--- src/rtl/fetch_stage.sv ---
// Instruction fetch stage with IF/ID register: single outstanding imem request, one-entry hold buffer.
// Optional macro FETCH_NOP_BUBBLE_EN: instr_o reads as ADDI x0,x0,0 whenever the slot is invalid.
module fetch_stage #(
  parameter logic [31:0] RESET_PC = 32'h0000_0000
) (
  input  logic        clk_i,
  input  logic        rst_ni,
  input  logic        stall_i,
  input  logic        redirect_i,
  input  logic [31:0] redirect_pc_i,
  output logic        imem_req_o,
  output logic [31:0] imem_addr_o,
  input  logic        imem_gnt_i,
  input  logic        imem_rvalid_i,
  input  logic [31:0] imem_rdata_i,
  output logic [31:0] instr_o,
  output logic [31:0] pc_o,
  output logic [31:0] pc_plus4_o,
  output logic        instr_valid_o
);

  typedef enum logic [1:0] {FETCH, WAIT, HOLD} state_e;

  state_e      state_q, state_d;
  logic [31:0] pc_q, pc_d;
  logic [31:0] req_pc_q, req_pc_d;
  logic [31:0] buf_q, buf_d;
  logic [31:0] buf_pc_q, buf_pc_d;
  logic [31:0] instr_q, instr_d;
  logic [31:0] ifid_pc_q, ifid_pc_d;
  logic        kill_q, kill_d;
  logic        valid_q, valid_d;
  logic        ifid_free;

  function automatic logic [31:0] align_pc(input logic [31:0] pc);
    return pc & 32'hFFFF_FFFC;
  endfunction

  always_comb begin
    state_d   = state_q;
    pc_d      = pc_q;
    req_pc_d  = req_pc_q;
    buf_d     = buf_q;
    buf_pc_d  = buf_pc_q;
    instr_d   = instr_q;
    ifid_pc_d = ifid_pc_q;
    kill_d    = kill_q;
    // A stalled live slot holds; otherwise the slot drains to a bubble.
    valid_d   = valid_q & stall_i;
    ifid_free = ~valid_q | ~stall_i;

    case (state_q)
      FETCH: begin
        if (imem_gnt_i) begin
          req_pc_d = pc_q;
          state_d  = WAIT;
        end
      end
      WAIT: begin
        if (imem_rvalid_i) begin
          if (kill_q) begin
            kill_d  = 1'b0;
            state_d = FETCH;
          end else begin
            pc_d = req_pc_q + 32'd4;
            if (ifid_free) begin
              instr_d   = imem_rdata_i;
              ifid_pc_d = req_pc_q;
              valid_d   = 1'b1;
              state_d   = FETCH;
            end else begin
              buf_d    = imem_rdata_i;
              buf_pc_d = req_pc_q;
              state_d  = HOLD;
            end
          end
        end
      end
      HOLD: begin
        if (!stall_i) begin
          instr_d   = buf_q;
          ifid_pc_d = buf_pc_q;
          valid_d   = 1'b1;
          state_d   = FETCH;
        end
      end
      default: state_d = FETCH;
    endcase

    // Redirect beats stall; a response already in flight is marked for discard.
    if (redirect_i) begin
      pc_d      = align_pc(redirect_pc_i);
      valid_d   = 1'b0;
      instr_d   = instr_q;
      ifid_pc_d = ifid_pc_q;
      case (state_q)
        FETCH: begin
          if (imem_gnt_i) kill_d = 1'b1;
        end
        WAIT: begin
          if (imem_rvalid_i) begin
            kill_d  = 1'b0;
            state_d = FETCH;
          end else begin
            kill_d  = 1'b1;
          end
        end
        default: state_d = FETCH;
      endcase
    end
  end

  always_ff @(posedge clk_i or negedge rst_ni) begin
    if (!rst_ni) begin
      state_q   <= FETCH;
      pc_q      <= align_pc(RESET_PC);
      req_pc_q  <= 32'd0;
      buf_q     <= 32'd0;
      buf_pc_q  <= 32'd0;
      instr_q   <= 32'd0;
      ifid_pc_q <= 32'd0;
      kill_q    <= 1'b0;
      valid_q   <= 1'b0;
    end else begin
      state_q   <= state_d;
      pc_q      <= pc_d;
      req_pc_q  <= req_pc_d;
      buf_q     <= buf_d;
      buf_pc_q  <= buf_pc_d;
      instr_q   <= instr_d;
      ifid_pc_q <= ifid_pc_d;
      kill_q    <= kill_d;
      valid_q   <= valid_d;
    end
  end

  assign imem_req_o    = rst_ni & (state_q == FETCH);
  assign imem_addr_o   = pc_q;
  assign pc_o          = ifid_pc_q;
  assign pc_plus4_o    = ifid_pc_q + 32'd4;
  assign instr_valid_o = valid_q;

`ifdef FETCH_NOP_BUBBLE_EN
  assign instr_o = valid_q ? instr_q : 32'h0000_0013;
`else
  assign instr_o = instr_q;
`endif

endmodule

--- config.mk ---
export PLATFORM = ihp-sg13g2
export DESIGN_NAME = fetch_stage
export DESIGN_NICKNAME = d
export VERILOG_FILES = /design/src/rtl/fetch_stage.sv
export SDC_FILE = /design/constraint.sdc
export NUM_CORES = 1
export LEC_CHECK = 0
export BUFFER_PORTS_ARGS = -buffer_cell sg13g2_buf_2
export CORE_MARGIN = 20
export CORE_UTILIZATION = 57
export DETAILED_ROUTE_END_ITERATION = 10
export PLACE_DENSITY_LB_ADDON = 0.3
export SLEW_MARGIN = 20
export SYNTH_ARGS = -nofsm -noshare
export SYNTH_HDL_FRONTEND = slang
export SYNTH_SLANG_ARGS = --single-unit
--- constraint.sdc ---
create_clock -name clk_i -period 3.2 [get_ports clk_i]
set_clock_uncertainty 0.2 [all_clocks]
set_input_delay 0.16 -clock clk_i [delete_from_list [all_inputs] [get_ports clk_i]]
set_output_delay 0.16 -clock clk_i [all_outputs]
set_load 0.005 [all_outputs]
==> summary.md <==
| Metric | Value |
|---|---|
| Worst path setup slack after routing | `0.7638 ns` |
| TritonCTS clock tree | `done` |
| Via-to-Cell Ratio | `6.308` |
| Maximum clock rate | `410.5 MHz` |
| Ports | `200` |
| Synth warnings | `1` |
| RSZ-0062 raised after global routing | `false` |
| Vias in the first global route | `8031` |
| Number of clock sinks | `196` |
| Hold depth | `4` |
| Startpoint-to-endpoint class of the critical path | `reg2out` |
| Well-tap cell count | `0` |
| Later-pin clock latency in the skew report | `0.37 ns` |
| Wire length of the first global-routing pass | `57.65 mm` |
| Worst reg2reg path depth | `8` |
| Die span in y | `217.9 um` |
| Cell Count, Final, Fillers Out | `1203` |
| Hold worst-path end | `buf_pc_q[31]` |
| Initial Utilization | `58.41%` |
| Leakage power | `730.1 nW` |
| Most common cell after layout, fill and taps aside | `sg13g2_mux2_1` |
| Distinct cell type count after synthesis | `33` |
| Violated checks | `fanout limit` |
| Setup Slack @ Placement | `1.085 ns` |
| Tightest Pin Transition | `0.4229 ns` |
| Synthesized instance count | `868` |
| Run status | `finished with violations` |
| Count of final max-slew check failures | `0` |
| Total Wirelength | `37.46 mm` |
| CTS H-Tree Depth | `5` |
| Category of the worst setup path capture point | `output pin` |
| First-pass iteration count of the detailed router | `4` |
| Global placement routability congestion | `0.5561` |
| Iteration-0 DRC Markers | `486` |
| Minimum clock period after layout | `2.436 ns` |
| Rows | `46` |
| Number of nets with antenna violations after routing | `0` |
| Clock root cell | `sg13g2_buf_8` |
| Via total after detailed routing | `7589` |
| Data arrival at the endpoint of the critical path | `2.08 ns` |
| Final Hold Viols | `0` |
| Synthesized net count | `938` |
| Primary FF master, synth | `sg13g2_dfrbpq_1` |
| Post-Route Setup TNS | `0 ns` |
| DR WL/cell | `31.14 um` |
| Commonest cells after routing, fill and taps aside | `sg13g2_mux2_1 (210), sg13g2_buf_2 (200), sg13g2_dfrbpq_1 (196)` |
| Flops & latches, synth | `196` |
| Full die area | `47480 um^2` |
| Detailed placer's ending HPWL | `26.97 mm` |
| Core Region | `30880 um^2` |
| Number of max-fanout violations in the final report | `1` |
| Pwr dens | `374.0 nW/um^2` |
| CTS clk-pin slew, worst paths | `0.03 ns` |
| Worst-case register-to-register setup slack | `1.05 ns` |
| Data required time at the worst endpoint | `2.84 ns` |
| Fraction of layout instances using a drive strength above 1 | `21.20%` |
| Die Width | `217.9 um` |
| Post-synthesis average cell area | `20.78 um^2` |
| DR DRC count | `0` |
| Part of the Yosys area used for sequential elements | `53.23%` |
| Synth-to-Final Area Change | `23.98%` |
| Cts bufs inserted | `49` |
| Number of nets in the layout | `1271` |
| Number of max-capacitance violations reported | `0` |
| Number of buffers added on ports | `197` |
| Residual overflow from global routing | `0` |
| Largest vdd supply drop | `0.003981 V` |
| Final setup violation count | `0` |
| Pin count of the biggest net entering global routing | `17` |
| Total placed cells including tap cells | `1082` |
| Synthesized area | `18040 um^2` |
| Ant diodes | `0` |
| Worst rel slew slack | `83.13%` |
| Number of antenna violations at the first check in global routing | `0` |
| Launch point of the worst reg-to-reg path | `state_q[0]` |
| Portion of the clock cycle consumed by the worst path in the final layout | `76.13%` |
| Worst-path fanout max | `8` |
| Reg-to-reg critical path endpoint | `instr_o[3]` |
| HP Start | `imem_rvalid_i` |
| GRT Overall Usage | `10.41%` |
| Nature of the critical path startpoint | `flop` |
| Clock buffer depth | `3` |
| Min-delay worst type | `in2reg` |
==> how the worst max path moves through the flow <==
stage,slack [ns],cells past startpoint,endpoint,start
CTS,0.70,6,pc_plus4_o[26],pc_o[2]
finish,0.76,6,pc_plus4_o[26],pc_o[2]
floorplan,1.74,7,pc_plus4_o[31],pc_o[3]
global route,0.54,6,pc_plus4_o[26],pc_o[2]
global placement,1.15,6,pc_plus4_o[26],pc_o[2]
detailed placement,1.09,8,instr_o[3],state_q[0]
==> layer usage <==
metal / global-route usage (%) / wire, um / vias up
Metal5: 0 / 0 / -
Metal3: 17.07 / 17240 / 126
Metal4: 0 / 729 / 0
Metal2: 25.49 / 19500 / 3540
Metal1: - / - / 3923
==> synth_stat cells, types with 2 or more instances <==
| library cell | n | area (um^2) |
|---|---|---|
| sg13g2_a21oi_1 | 7 | 63.50 |
| sg13g2_and4_1 | 15 | 217.7 |
| sg13g2_nand4_1 | 39 | 424.6 |
| sg13g2_nor3_1 | 4 | 36.29 |
| sg13g2_a22oi_1 | 23 | 249.5 |
| sg13g2_or2_1 | 2 | 18.14 |
| sg13g2_buf_1 | 47 | 341.1 |
| sg13g2_buf_2 | 22 | 199.6 |
| sg13g2_nor2b_1 | 24 | 217.7 |
| sg13g2_or4_1 | 5 | 72.58 |
| sg13g2_dfrbpq_1 | 196 | 9602 |
| sg13g2_nor4_1 | 19 | 206.8 |
| sg13g2_o21ai_1 | 49 | 444.5 |
| sg13g2_inv_1 | 22 | 119.8 |
| sg13g2_nand3_1 | 34 | 308.4 |
| sg13g2_nor2_1 | 19 | 137.9 |
| sg13g2_nor3_2 | 3 | 48.99 |
| sg13g2_buf_4 | 19 | 275.8 |
| sg13g2_xnor2_1 | 30 | 435.5 |
| sg13g2_xor2_1 | 10 | 145.2 |
| sg13g2_and2_1 | 11 | 99.79 |
| sg13g2_and3_1 | 6 | 76.20 |
| sg13g2_nand2b_1 | 3 | 27.22 |
| sg13g2_nand2_1 | 39 | 283.0 |
| sg13g2_mux2_1 | 210 | 3810 |
| sg13g2_buf_8 | 3 | 70.76 |
==> what timing repair did <==
item	CTS	global route
hold buffers	68	0
gates resized for setup	0	0
hold endpoints to repair	115	0
setup buffers	0	0
==> power breakdown <==
group	switching, W	internal [W]
clock network	0.000739	0.00149
registers	0.000445	0.00420
logic	0.000607	0.000884
==> worst max-delay path: stages, from the launching register on <==
cell	delay (ns)
sg13g2_dfrbpq_1	0.28
sg13g2_nand4_1	0.35
sg13g2_nor4_2	0.45
sg13g2_buf_1	0.25
sg13g2_nand4_1	0.16
sg13g2_xnor2_1	0.12
sg13g2_buf_2	0.09
==> flip-flops by register name (all words and copies together), names as in the netlist <==
| signal | count |
|---|---|
| req_pc_q | 32 |
| kill_q | 1 |
| instr_o | 32 |
| state_q | 2 |
| imem_addr_o | 32 |
| buf_q | 32 |
| instr_valid_o | 1 |
| buf_pc_q | 32 |
| pc_o | 32 |
==> area by class of cell <==
type	count	area (um^2)
Sequential cell	196	9602
Fill cell	1231	8517
Multi-Input combinational cell	559	7430
Timing Repair Buffer	373	3687
Clock buffer	49	1504
Inverter	22	119.8
Clock inverter	4	21.77
==> logic make-up (layout without fill, tap and decap cells) <==
kind of cell	after synthesis	count (layout)	synth area share [%]
flops	196	196	53.23
compound gates	81	81	4.351
simple gates	227	227	12.38
buf+inv	113	448	5.583
xor+xnor	40	40	3.219
mux	211	211	21.23
==> stage by stage <==
step,cell area (um^2),total power [W],hold WS [ns],util [%]
6_report,22360,0.008364,0.03975,72.42
5_1_grt,22360,0.008692,0.04080,72.42
4_1_cts,22360,0.008363,0.02122,72.42
3_5_place_dp,19730,0.006086,0.1028,63.88
3_3_place_gp,19730,0.006045,0.09303,63.88
2_1_floorplan,18040,0.005339,0.05701,-
Power figures use the tool's default switching activity.
